`config.mk`:
```
export PLATFORM = asap7
export DESIGN_NAME = program_loader
export DESIGN_NICKNAME = d
export VERILOG_FILES = /design/src/rtl/program_loader.sv
export SDC_FILE = /design/constraint.sdc
export NUM_CORES = 1
export LEC_CHECK = 0
export BUFFER_PORTS_ARGS = -buffer_cell BUFx2_ASAP7_75t_R
export CAP_MARGIN = 20
export CORE_MARGIN = 3
export CORE_UTILIZATION = 45
export CORNER = WC
export DETAILED_ROUTE_END_ITERATION = 8
export PLACE_DENSITY_LB_ADDON = 0.25
export SYNTH_ARGS = -nofsm -noshare
export SYNTH_HDL_FRONTEND = slang
export SYNTH_SLANG_ARGS = --single-unit
```
`constraint.sdc`:
```
# times in ps, capacitances in fF
create_clock -name clk -period 890 [get_ports clk]
set_input_delay 44.5 -clock clk [delete_from_list [all_inputs] [get_ports clk]]
set_output_delay 44.5 -clock clk [all_outputs]
set_load 2 [all_outputs]
```
`src/rtl/program_loader.sv`:
```
// program_loader: turns a valid/ready byte stream into little-endian
// instruction words, writes them to program memory from address 0 upward,
// and holds the CPU core in reset until the load has settled.
module program_loader #(
  parameter int WIDTH       = 32,
  parameter int ADD_WIDTH   = 8,
  parameter int DEPTH       = 256,
  parameter int HOLD_CYCLES = 4
) (
  input  logic                 clk,
  input  logic                 rst,
  input  logic                 load_start,
  input  logic [ADD_WIDTH:0]   load_len,
  input  logic [7:0]           byte_in,
  input  logic                 byte_valid,
  output logic                 byte_ready,
  output logic                 mem_wen,
  output logic [ADD_WIDTH-1:0] mem_add,
  output logic [WIDTH-1:0]     mem_wdata,
  output logic                 cpu_rst,
  output logic                 busy,
  output logic                 done
);

  localparam int BYTES  = WIDTH / 8;
  localparam int BIDX_W = (BYTES > 1) ? $clog2(BYTES) : 1;

  typedef enum logic [1:0] {S_IDLE, S_RECV, S_WRITE, S_HOLD} state_t;

  state_t                r_state, w_next;
  logic [ADD_WIDTH:0]    r_len;
  logic [ADD_WIDTH:0]    r_cnt;
  logic [ADD_WIDTH-1:0]  r_add;
  logic [BIDX_W-1:0]     r_bidx;
  logic [WIDTH-1:0]      r_asm;
  logic [3:0]            r_hold;
  logic                  r_mem_wen;
  logic [ADD_WIDTH-1:0]  r_mem_add;
  logic [WIDTH-1:0]      r_mem_wdata;
  logic                  r_cpu_rst;
  logic                  r_busy;
  logic                  r_done;

  logic                  w_start;
  logic                  w_xfer;
  logic                  w_last_byte;
  logic                  w_last_word;
  logic                  w_hold_done;
  logic [WIDTH-1:0]      w_asm_next;

  assign w_start     = (r_state == S_IDLE) && load_start;
  assign w_xfer      = (r_state == S_RECV) && byte_valid;
  assign w_last_byte = w_xfer && (r_bidx == BIDX_W'(BYTES - 1));
  assign w_last_word = ((r_cnt + (ADD_WIDTH+1)'(1)) == r_len);
  assign w_hold_done = (r_hold == 4'(HOLD_CYCLES - 1));

  // Drop the incoming byte into its lane of the assembly word (byte 0 = LSB)
  always_comb begin
    w_asm_next = r_asm;
    for (int i = 0; i < BYTES; i++)
      if (r_bidx == BIDX_W'(i)) w_asm_next[8*i +: 8] = byte_in;
  end

  // State register
  always_ff @(posedge clk) begin
    if (!rst) r_state <= S_IDLE;
    else      r_state <= w_next;
  end

  // Next-state decode
  always_comb begin
    w_next = r_state;
    case (r_state)
      S_IDLE:  if (load_start)  w_next = S_RECV;
      S_RECV:  if (w_last_byte) w_next = S_WRITE;
      S_WRITE: w_next = w_last_word ? S_HOLD : S_RECV;
      S_HOLD:  if (w_hold_done) w_next = S_IDLE;
      default: w_next = S_IDLE;
    endcase
  end

  // Datapath and registered outputs; status flags follow the next state so
  // they change on the same edge as the state itself
  always_ff @(posedge clk) begin
    if (!rst) begin
      r_len       <= '0;
      r_cnt       <= '0;
      r_add       <= '0;
      r_bidx      <= '0;
      r_asm       <= '0;
      r_hold      <= '0;
      r_mem_wen   <= 1'b0;
      r_mem_add   <= '0;
      r_mem_wdata <= '0;
      r_cpu_rst   <= 1'b0;
      r_busy      <= 1'b0;
      r_done      <= 1'b0;
    end else begin
      r_cpu_rst <= (w_next == S_IDLE);
      r_busy    <= (w_next != S_IDLE);
      r_mem_wen <= (w_next == S_WRITE);

      if (w_start) begin
        r_len  <= (load_len == '0) ? (ADD_WIDTH+1)'(DEPTH) : load_len;
        r_cnt  <= '0;
        r_add  <= '0;
        r_bidx <= '0;
        r_asm  <= '0;
        r_done <= 1'b0;
      end

      if (w_xfer) begin
        r_asm  <= w_asm_next;
        r_bidx <= w_last_byte ? '0 : r_bidx + BIDX_W'(1);
        if (w_last_byte) begin
          r_mem_add   <= r_add;
          r_mem_wdata <= w_asm_next;
        end
      end

      // Address only advances when another word follows, so a full-depth
      // load stops at DEPTH-1 instead of wrapping
      if (r_state == S_WRITE) begin
        r_cnt  <= r_cnt + (ADD_WIDTH+1)'(1);
        r_bidx <= '0;
        if (!w_last_word) r_add <= r_add + ADD_WIDTH'(1);
      end

      if (r_state == S_WRITE)     r_hold <= '0;
      else if (r_state == S_HOLD) r_hold <= r_hold + 4'd1;

      if (r_state == S_HOLD && w_hold_done) r_done <= 1'b1;
    end
  end

  assign byte_ready = (r_state == S_RECV);
  assign mem_wen    = r_mem_wen;
  assign mem_add    = r_mem_add;
  assign mem_wdata  = r_mem_wdata;
  assign cpu_rst    = r_cpu_rst;
  assign busy       = r_busy;
  assign done       = r_done;

endmodule
```
# [Yosys cells after proc, flatten, opt, wreduce, memory -nomap -nowiden]
# Index checks and enable logic that the tools add are counted.
[classes] n_addsub=4 n_eq_ne=9 n_mux=22 bitwise=1 n_reduce_logical=14
[ops] cell="$mux W32" n=2
[ops] cell="$mux W8" n=7
[ops] cell="$mux W9" n=3
[ops] cell="$mux W2" n=7
[ops] cell="$eq A2 B2 Y1 const B" n=5
[ops] cell="$add A9 B1 Y9 const B" n=1
[ops] cell="$eq A9 B9 Y1" n=1
[ops] cell="$logic_not A9 Y1" n=1
[ops] cell="$add A8 B1 Y8 const B" n=1
[ops] cell="$pmux W2 S4" n=1
[ops] cell="$reduce_bool A2 Y1" n=4
[ops] cell="$logic_not A2 Y1" n=3
[ops] cell="$add A4 B1 Y4 const B" n=1
[ops] cell="$eq A2 B1 Y1 const B" n=2
[ops] cell="$eq A4 B2 Y1 const B" n=1
[ops] cell="$logic_and A1 B1 Y1" n=4
[ops] cell="$add A2 B1 Y2 const B" n=1
[ops] cell="$mux W1" n=2
[ops] cell="$reduce_and A2 Y1" n=1
[ops] cell="$reduce_or A2 Y1" n=1
[ops] cell="$not A1 Y1" n=1
[totals] reg_bits=110 in_bits=21 out_inout_bits=45 elab_cells=63

# [Depth between registers and ports, before layout]
# Gate-level depths: netlist of run 1.
[logic_depth] depth_word=6 depth_mapped=9 depth_no_buf=6

# [Least setup slack after synthesis of run 1]
# OpenSTA, ideal clock, no wires.
[synth_path] kind="reg2reg" from="register r_cnt[1]" to="register r_add[0]" setup_ps=27.3 t_arrival_ps=461.9 required_time_ps=862.7 setup_slack_ps=400.8 path_stages_with_launch=10 path_buffers=3 period_less_slack_ps=489.2 path_cell_list="DFFHQNx1 -> BUFx6f -> OR4x2 -> OA21x2 -> OAI21x1 -> AND5x2 -> BUFx6f -> AO31x2 -> AO32x1 -> BUFx3"
[synth_via] elab_chain_len=4
[synth_lines] element="start, declared" line="32" source="logic [ADD_WIDTH:0] r_cnt;"
[synth_lines] element="start signal, assigned" line="124" source="r_cnt <= r_cnt + (ADD_WIDTH+1)'(1);"
[synth_lines] element="$add A9 B1 Y9" line="54" source="assign w_last_word = ((r_cnt + (ADD_WIDTH+1)'(1)) == r_len);"
[synth_lines] element="$eq A9 B9 Y1" line="54"
[synth_lines] element="$mux W8" line="126" source="if (!w_last_word) r_add <= r_add + ADD_WIDTH'(1);"
[synth_lines] element="$mux W8" line="123" source="if (r_state == S_WRITE) begin"
[synth_lines] element="end signal, assigned" line="126"
[synth_lines] element="end, declared" line="33" source="logic [ADD_WIDTH-1:0] r_add;"
# Every way passes these cells.
# A chain may end at the register's enable or synchronous reset.

# [Worst setup path in the final report of run 1]
[layout_path] from="register r_state[0]" to="register r_mem_wdata[31] (netlist: mem_wdata[31])"
[layout_via] elab_chain_len=4
[layout_lines] element="start, declared" line="30" source="state_t r_state, w_next;"
[layout_lines] element="start signal, assigned" line="67" source="else r_state <= w_next;"
[layout_lines] element="$eq A2 B1 Y1 (*)" line="52" source="assign w_xfer = (r_state == S_RECV) && byte_valid;"
[layout_lines] element="$logic_and A1 B1 Y1 (*)" line="52"
[layout_lines] element="$logic_and A1 B1 Y1" line="53" source="assign w_last_byte = w_xfer && (r_bidx == BIDX_W'(BYTES - 1));"
[layout_lines] element="$reduce_and A2 Y1 (no line) (*)"
[layout_lines] element="end signal, assigned" line="117" source="r_mem_wdata <= w_asm_next;"
[layout_lines] element="end, declared" line="39" source="logic [WIDTH-1:0] r_mem_wdata;"
# Mark *: on every way between the ends. The rest lies on a longest branch, timed or not.

==> results.cfg, run 1 <==
[worst_setup_path]
required_ps = 968
start_kind = flop
reg2reg_depth = 7
critPathSlowestCell = DFFHQNx1
cp_slowest_stage_delay_ps = 126
r2r_slack_ps = 273
critPathArrivalTime_ps = 695
reg2reg_from = r_state[0]
critPathBufInv = 2
crit_fanout = 19
crit_type = reg2reg
worstReg2RegEnd = mem_wdata[31]
critPathTopFamily = simple AND/OR/NAND/NOR gates
path_cells = INVx1 -> AND3x1 -> AND3x1 -> BUFx2 -> AND2x2 -> AO21x1 -> AND2x2
end_kind = flop
cp_num_cells = 7

[timing]
period_share = 0.693
tightest_slew_ps = 258
fmax_mhz = 1620
slew_viol_final = 0
skew_ps = 8.23
hold_slack_ps = 7.21
fin_crit_ps = 617
maxSlewHeadroom = 0.195
finalWorstSetupSlack_ps = 273
hold_viol_final = 0
rsz0062_at_grt = false
setup_violations = 0
setup_tns_ps = 0

[power_and_ir_drop]
swShare = 0.263
finalPower_mw = 0.183
pwr-share-comb = 0.094
seqPwrFrac = 0.596
power_density_mw_per_mm2 = 2380
power.internal_mw = 0.134
p_sw_mw = 0.0483
ir_worst_vdd_uv = 729
p_clk_frac = 0.311
p_leak_nw = 1020

[hold_path]
hold_depth = 3
holdPathEnd = cpu_rst
min-delay-start = load_start
min_path_type = in2reg

[die]
core_um2 = 153
initial_core_util = 0.469
io_pins = 66
num_rows = 45
die_area_um2 = 347
die_y_um = 18.6
chipWidth_um = 18.6

[yosys]
synth.ff_latch_count = 102
synth-seq-area-share = 0.415
yosys_warnings = 1
yosysTopAreaCell = DFFHQNx1
yosys_most_used_dff = DFFHQNx1
ys_async_sr_fraction = 0
synthDistinctLibCells = 37
yosys-top-cells-area = DFFHQNx1 41%, OA21x2 5.6%, BUFx2 5.1%
syn-num-nets = 586
synth_area_per_cell_um2 = 0.127
synth_top_area_share = 0.415
netlist_area_um2 = 71.7
netlist_instances = 565

[clock_network]
cts_buffer_depth = 2
cts_hold_buf = 7
cts_inserted_buffers = 9
clk_pin_slew_worst_paths_ps = 49
cts-root-buf = BUFx4
clock_latency_ps = 99
cts_tree = done
postCtsResizedCells = 0
cts_setup_buffers = 0
cts_max_level = 3
clkSinkCount = 102

[placed_design]
io_buffers = 65
place.gp.congestion = 0.522
dp_slack_ps = 281
dp.cells = 666
dp.final_hpwl_mm = 1.03
dpl_cell_area_um2 = 74.9

[route]
wirelength_mm = 1.39
dr.pass1.iters = 3
vias = 4612
vias_per_cell = 6.69
drt_iter0_drc = 113
ant_nets = 0
wl_per_cell_um = 2.01
drc = 0

[global_routing]
grt_max_degree = 55
track_usage = 0.0482
grt_pass1_wl_mm = 2.17
grt_pass1_vias = 4248
overflow = 0

[finish]
fin_area_um2 = 77.0
fin_util = 0.503
syn2layout_area_growth_pct = 7.34
drive_gt1_frac = 0.356
antenna_cells = 0
nets = 615
fin_cells = 689
nFillCells = 796

[status]
status = finished, final reports clean

[run]
cap_violations = 0
-- flip-flops by register name (all words and copies together), names as in the netlist, 2 cells and up --
signal     flops
r_state        2
mem_wdata     32
r_bidx         2
r_asm         24
r_add          8
r_cnt          9
mem_add        8
r_len          9
r_hold         4
-- power by group through the flow --
| stage | registers, mW | logic, mW | clock network, mW |
|---|---|---|---|
| after floorplan | 0.113 | 0.0152 | 0 |
| after global placement | 0.114 | 0.0167 | 0 |
| after detailed placement | 0.114 | 0.0168 | 0 |
| after CTS | 0.109 | 0.0173 | 0.0576 |
| after global routing | 0.109 | 0.0180 | 0.0607 |
| final | 0.109 | 0.0172 | 0.0569 |
-- cells in the final DEF (no fill, tap or decap), drive strengths merged, types with 16 or more instances in the layout --
cell type  instances
DFFHQN           102
BUF               85
INV               75
OA21              39
NAND2             37
NOR2              37
AO21              36
AOI21             31
AND2              28
OA211             19
AND3              18
AND4              16
-- worst max path at each step --
stage               startpoint            end  slack (ps)
floorplan             r_cnt[1]       r_add[0]         401
global placement    r_state[0]  mem_wdata[31]         293
detailed placement  r_state[0]  mem_wdata[31]         281
CTS                 r_state[0]  mem_wdata[31]         275
global route        r_state[0]  mem_wdata[31]         250
finish              r_state[0]  mem_wdata[31]         273
-- final cells by class --
class / instances / area (um^2) / area share
multi-input combinational: 337 / 34.5 / 0.448
clock buffer: 10 / 1.04 / 0.0135
sequential: 102 / 29.7 / 0.387
tap: 90 / 2.62 / 0.0341
inverter: 69 / 3.05 / 0.0396
clock inverter: 6 / 0.554 / 0.00720
timing repair buffer: 75 / 5.48 / 0.0712
-- worst register-to-register path, stage by stage (launching register included) --
cell and delay [ps]:
DFFHQNx1 126, INVx1 61, AND3x1 106, AND3x1 110
BUFx2 92, AND2x2 50, AO21x1 22, AND2x2 30
-- metal layers --
layer / routed length (um) / global-route usage / vias to the layer above / share of wire
M7: 0 / 0 / - / 0
M6: 0 / 0 / 0 / 0
M5: 50 / 0.0170 / 0 / 0.036
M4: 124 / 0.0198 / 43 / 0.090
M3: 626 / 0.0907 / 184 / 0.45
M2: 582 / 0.108 / 2467 / 0.42
M1: - / - / 1918 / -
-- Yosys cell counts, drive strengths merged, types with 8 or more instances --
cell / instances
AOI21: 31
AO21: 36
DFFHQN: 102
INV: 69
OA21: 39
OR2: 13
XNOR2: 8
OAI21: 8
OR3: 15
AND3: 18
OA211: 19
OR4: 11
NAND2: 37
BUF: 57
NOR2: 37
AND2: 28
AND4: 16
-- cells by family (layout without fill, tap and decap cells) --
family / after synthesis / after routing / synth area share
compound gates: 147 / 147 / 0.227
xor+xnor: 11 / 11 / 0.0248
buf+inv: 126 / 160 / 0.104
flops: 102 / 102 / 0.415
simple gates: 179 / 179 / 0.229
No activity file was read; power rests on OpenSTA's default activity.
==> inputs of run 2 (changes only) <==
==> constraint.sdc (replaced) <==
# times in ps, capacitances in fF
create_clock -name clk -period 510 [get_ports clk]
set_input_delay 25.5 -clock clk [delete_from_list [all_inputs] [get_ports clk]]
set_output_delay 25.5 -clock clk [all_outputs]
set_load 2 [all_outputs]
==> run 2 against run 1 <==
Compared with the run above:
- combinational power increased by 89%
- sequential share of layout area down 1.7 points
- clock power up 110%
- via count is 2.6% higher
- global-route usage up 0.17 points
- total power is 87% higher
- largest power group unchanged
==> results.cfg, run 2 (same netlist as run 1, synthesis figures left out) <==
[timing]
finalWorstSetupSlack_ps = 22.9
skew_ps = 8.83
slew_viol_final = 0
hold_viol_final = 0
setup_tns_ps = 0
setup_violations = 0
tightest_slew_ps = 243
fin_crit_ps = 487
rsz0062_at_grt = false
fmax_mhz = 2050
maxSlewHeadroom = 0.242
period_share = 0.955

[worst_setup_path]
crit_type = reg2reg
cp_slowest_stage_delay_ps = 96
crit_fanout = 6
reg2reg_depth = 8
r2r_slack_ps = 23
path_cells = BUFx2 -> XNOR2x2 -> AND3x1 -> OA31x2 -> AND5x2 -> BUFx2 -> AOI211x1 -> AO221x2
worstReg2RegEnd = r_add[3]
critPathArrivalTime_ps = 586
critPathTopFamily = compound AO/OA/AOI/OAI gates
end_kind = flop
reg2reg_from = r_cnt[1]
required_ps = 609
start_kind = flop
critPathSlowestCell = DFFHQNx1
critPathBufInv = 2
cp_common_cell = BUFx2

[clock_network]
clkSinkCount = 102
cts_buffer_depth = 2
cts-root-buf = BUFx4
cts_inserted_buffers = 9
clk_pin_slew_worst_paths_ps = 47
cts_max_level = 3
cts_tree = done
postCtsResizedCells = 0
clock_latency_ps = 101

[die]
core_um2 = 153
initial_core_util = 0.469
io_pins = 66
chipWidth_um = 18.6
die_area_um2 = 347
num_rows = 45
die_y_um = 18.6

[power_and_ir_drop]
ir_worst_vdd_uv = 1740
power_density_mw_per_mm2 = 4260
p_leak_nw = 1080

[finish]
fin_cells = 725
syn2layout_area_growth_pct = 12.3
final_cell_mix = 106 x BUFx2, 102 x DFFHQNx1, 68 x INVx1
drive_gt1_frac = 0.392
largest_register_ffs = 32
final_common_cell = BUFx2
nets = 651
nFillCells = 785
antenna_cells = 0

[global_routing]
grt_pass1_vias = 4471
track_usage = 0.0499
overflow = 0
grt_max_degree = 62
grt_pass1_wl_mm = 2.23

[route]
dr.pass1.iters = 4
vias = 4730
dr_wl_m4_um = 121
drc = 0
wirelength_mm = 1.41
ant_nets = 0
vias_per_cell = 6.52
highest_layer = M5
m2_length_um = 575
wl_m3_um = 667
wl_per_cell_um = 1.94
drt_iter0_drc = 152

[placed_design]
io_buffers = 65
dp.final_hpwl_mm = 1.05
place.gp.congestion = 0.533
dp.cells = 681
dp_slack_ps = 21.7

[status]
status = finished, final reports clean

[hold_path]
min-delay-start = load_len[5]
hold_depth = 3
min_path_type = in2reg
holdPathEnd = r_len[5]

[run]
cap_violations = 0
run 2: cell types whose count changed in the layout (fill, tap and decap cells not counted), sizes merged:
cell     delta
CKINVDC     +1
INV         -2
BUF        +37
run 2: report_power, final:
part	internal (mW)	switching [mW]
Sequential	0.188	0.00178
Combinational	0.0145	0.0173
Clock	0.0527	0.0679
run 2: what timing repair did:
item,4_1_cts,5_1_grt
hold endpoints to repair,32,1
setup buffers,0,2
hold buffers,25,1
endpoints found under the setup margin,0,5
run 2: worst max path at each step:
stage	endpoint	from	depth (start not counted)
global placement	r_add[3]	r_cnt[3]	7
global route	r_add[5]	r_cnt[0]	6
finish	r_add[3]	r_cnt[1]	8
detailed placement	r_add[2]	r_cnt[3]	6
floorplan	r_add[0]	r_cnt[1]	9
CTS	r_add[2]	r_cnt[3]	6
run 2: final cells by class:
class	instances	area (um^2)	area share
multi-input combinational	337	34.5	0.428
sequential	102	29.7	0.369
timing repair buffer	111	8.31	0.103
inverter	69	3.05	0.0378
tap	90	2.62	0.0326
clock buffer	11	1.56	0.0194
clock inverter	5	0.773	0.00960
run 2: metal layers:
metal	vias to the layer above	global-route usage
M7	-	0
M6	0	0
M5	0	0.0167
M4	39	0.0212
M3	193	0.0965
M2	2507	0.108
M1	1991	-
run 2: tightest hold or removal path, stage by stage:
cell,delay [ps]
BUFx2,21
OR2x2,26
OA211x2,32
run 2: stage by stage:
| stage | power (mW) | area, um^2 | hold WS, ps | utilization |
|---|---|---|---|---|
| after floorplan | 0.224 | 71.7 | 43.8 | - |
| after global placement | 0.228 | 76.2 | 73.2 | 0.498 |
| after detailed placement | 0.228 | 76.2 | 72.7 | 0.498 |
| after CTS | 0.345 | 80.3 | 0.275 | 0.525 |
| after global routing | 0.353 | 80.5 | 1.33 | 0.527 |
| final | 0.343 | 80.5 | 5.79 | 0.527 |
==> inputs of run 3 (changes only) <==
--- a/config.mk
+++ b/config.mk
@@ -5,6 +5,7 @@
 export SDC_FILE = /design/constraint.sdc
 export NUM_CORES = 1
 export LEC_CHECK = 0
+export ABC_AREA = 1
 export BUFFER_PORTS_ARGS = -buffer_cell BUFx2_ASAP7_75t_R
 export CAP_MARGIN = 20
 export CORE_MARGIN = 3
==> run 3 against run 2 <==
Compared with the run above:
- combinational power is 27% higher
- register-to-register slack hardly changed
- synthesized area is 9.2% higher
- clock power is 7% lower
- flip-flop and latch count stayed put
- sequential share of layout area is 3.3 points lower
- setup slack better by 0.70 ps
- fmax is 0.14% higher
==> results.cfg, run 3 <==
[die]
initial_core_util = 0.470
num_rows = 47
chipWidth_um = 19.2
die_y_um = 19.2
io_pins = 66
die_area_um2 = 368
core_um2 = 167

[worst_setup_path]
start_kind = flop
cp_common_cell = AOI21x1
path_cells = NOR2x2 -> NAND2x2 -> NOR3x2 -> NAND2x1 -> AOI21x1 -> NOR2x1 -> NOR2x1 -> AOI21x1 -> AOI21x1 -> AOI21x1
reg2reg_depth = 10
end_kind = flop
reg2reg_from = r_cnt[0]
required_ps = 585
r2r_slack_ps = 24
cp_slowest_stage_delay_ps = 101
crit_fanout = 7
critPathTopFamily = simple AND/OR/NAND/NOR gates
critPathSlowestCell = DFFHQNx1
critPathBufInv = 0
crit_type = reg2reg
critPathArrivalTime_ps = 562
worstReg2RegEnd = r_add[1]

[placed_design]
io_buffers = 65
dp_slack_ps = 12.2
place.gp.congestion = 0.545
dpl_cell_area_um2 = 83.8
dp.final_hpwl_mm = 1.24

[finish]
nFillCells = 882
syn2layout_area_growth_pct = 13.0
nets = 741
antenna_cells = 0
final_cell_mix = 108 x BUFx2, 107 x INVx1, 102 x DFFHQNx1
drive_gt1_frac = 0.408
largest_register_ffs = 32
final_common_cell = BUFx2
fin_area_um2 = 88.5

[timing]
tightest_slew_ps = 232
maxSlewHeadroom = 0.276
setup_tns_ps = 0
hold_viol_final = 0
skew_ps = 9.34
fin_crit_ps = 486
fmax_mhz = 2060
slew_viol_final = 0
hold_slack_ps = 9.35
setup_violations = 0
finalWorstSetupSlack_ps = 23.6
rsz0062_at_grt = false
period_share = 0.954

[run]
cap_violations = 0

[route]
drc = 0
wirelength_mm = 1.66
vias = 5543
ant_nets = 0
dr.pass1.iters = 4
wl_per_cell_um = 2.02
drt_iter0_drc = 122
vias_per_cell = 6.77

[global_routing]
grt_pass1_wl_mm = 2.60
grt_pass1_vias = 5239
track_usage = 0.0542
grt_max_degree = 82
overflow = 0

[hold_path]
holdPathEnd = r_len[2]
hold_depth = 4
min_path_type = in2reg
min-delay-start = load_len[2]

[yosys]
synth_area_per_cell_um2 = 0.123
synth_top_area_share = 0.380
yosys_warnings = 1
syn-num-nets = 657
netlist_instances = 636
synth.ff_latch_count = 102
yosys-top-cells-area = DFFHQNx1 38%, OA21x2 12%, INVx1 6.1%
synth.most_common_cell = INVx1
yosysTopAreaCell = DFFHQNx1
synth-seq-area-share = 0.380
netlist_area_um2 = 78.3
yosys_most_used_dff = DFFHQNx1
synth_commonest_cells = 109 x INVx1, 102 x DFFHQNx1, 90 x OA21x2, 43 x AND2x2, 39 x BUFx2
synthDistinctLibCells = 30
ys_async_sr_fraction = 0

[power_and_ir_drop]
p_leak_nw = 1210
power_density_mw_per_mm2 = 3890
finalPower_mw = 0.344
ir_worst_vdd_uv = 1860

[clock_network]
cts_buffer_depth = 2
clkSinkCount = 102
clock_latency_ps = 101
cts_tree = done
cts_max_level = 3
cts_inserted_buffers = 9
clk_pin_slew_worst_paths_ps = 49
cts-root-buf = BUFx4

[status]
status = finished, final reports clean
run 3: tightest hold or removal path, cell delays in order:
cell and delay (ps):
BUFx2 23, BUFx2 26, BUFx2 28, OA21x2 35
run 3: routing by layer:
metal  vias up  global-route usage  routed length (um)
M1        2254                   -                   -
M2        2998               0.114                 626
M3         241               0.107                 794
M4          50              0.0264                 169
M5           0              0.0153                  64
M6           0                   0                   0
M7           -                   0                   0
run 3: cells by family after synthesis:
kind of cell           Yosys count  synth area share
AND/OR/NAND/NOR                161             0.204
AO/OA/AOI/OAI                  206             0.279
flip-flops                     102             0.380
XOR/XNOR                        15            0.0309
buffers and inverters          152             0.106
run 3: area by class of cell:
| type | instances | area (um^2) | share of cell area |
|---|---|---|---|
| Multi-Input combinational cell | 382 | 40.5 | 0.458 |
| Sequential cell | 102 | 29.7 | 0.336 |
| Timing Repair Buffer | 114 | 8.49 | 0.0959 |
| Inverter | 111 | 4.93 | 0.0557 |
| Tap cell | 94 | 2.74 | 0.0310 |
| Clock buffer | 11 | 1.33 | 0.0150 |
| Clock inverter | 5 | 0.758 | 0.00857 |
run 3: metrics by stage:
stage | utilization | std cells
after global placement | 0.503 | 771
final | 0.531 | 819
after detailed placement | 0.503 | 771
after CTS | 0.528 | 815
after global routing | 0.531 | 819
after floorplan | - | 636
run 3: worst max-delay path by stage:
stage / from / endpoint / slack [ps] / cells after the start
floorplan: r_cnt[0] / cpu_rst / 27 / 11
global placement: r_cnt[0] / r_add[2] / 27 / 11
detailed placement: r_cnt[0] / r_add[1] / 12 / 11
CTS: r_cnt[0] / r_add[1] / 5 / 11
global route: r_cnt[4] / r_add[3] / 5 / 11
finish: r_cnt[0] / r_add[1] / 24 / 10
run 3: report_power, final:
| part | internal (mW) | total [mW] | switching [mW] |
|---|---|---|---|
| registers | 0.188 | 0.191 | 0.00213 |
| clock network | 0.0441 | 0.113 | 0.0684 |
| logic | 0.0180 | 0.0413 | 0.0224 |
run 3: repair_timing:
item | CTS | global route
resized for setup | 0 | 7
endpoints found under the hold margin | 23 | 0
hold buffers | 28 | 0
setup endpoints to repair | 0 | 8
setup buffers | 0 | 4
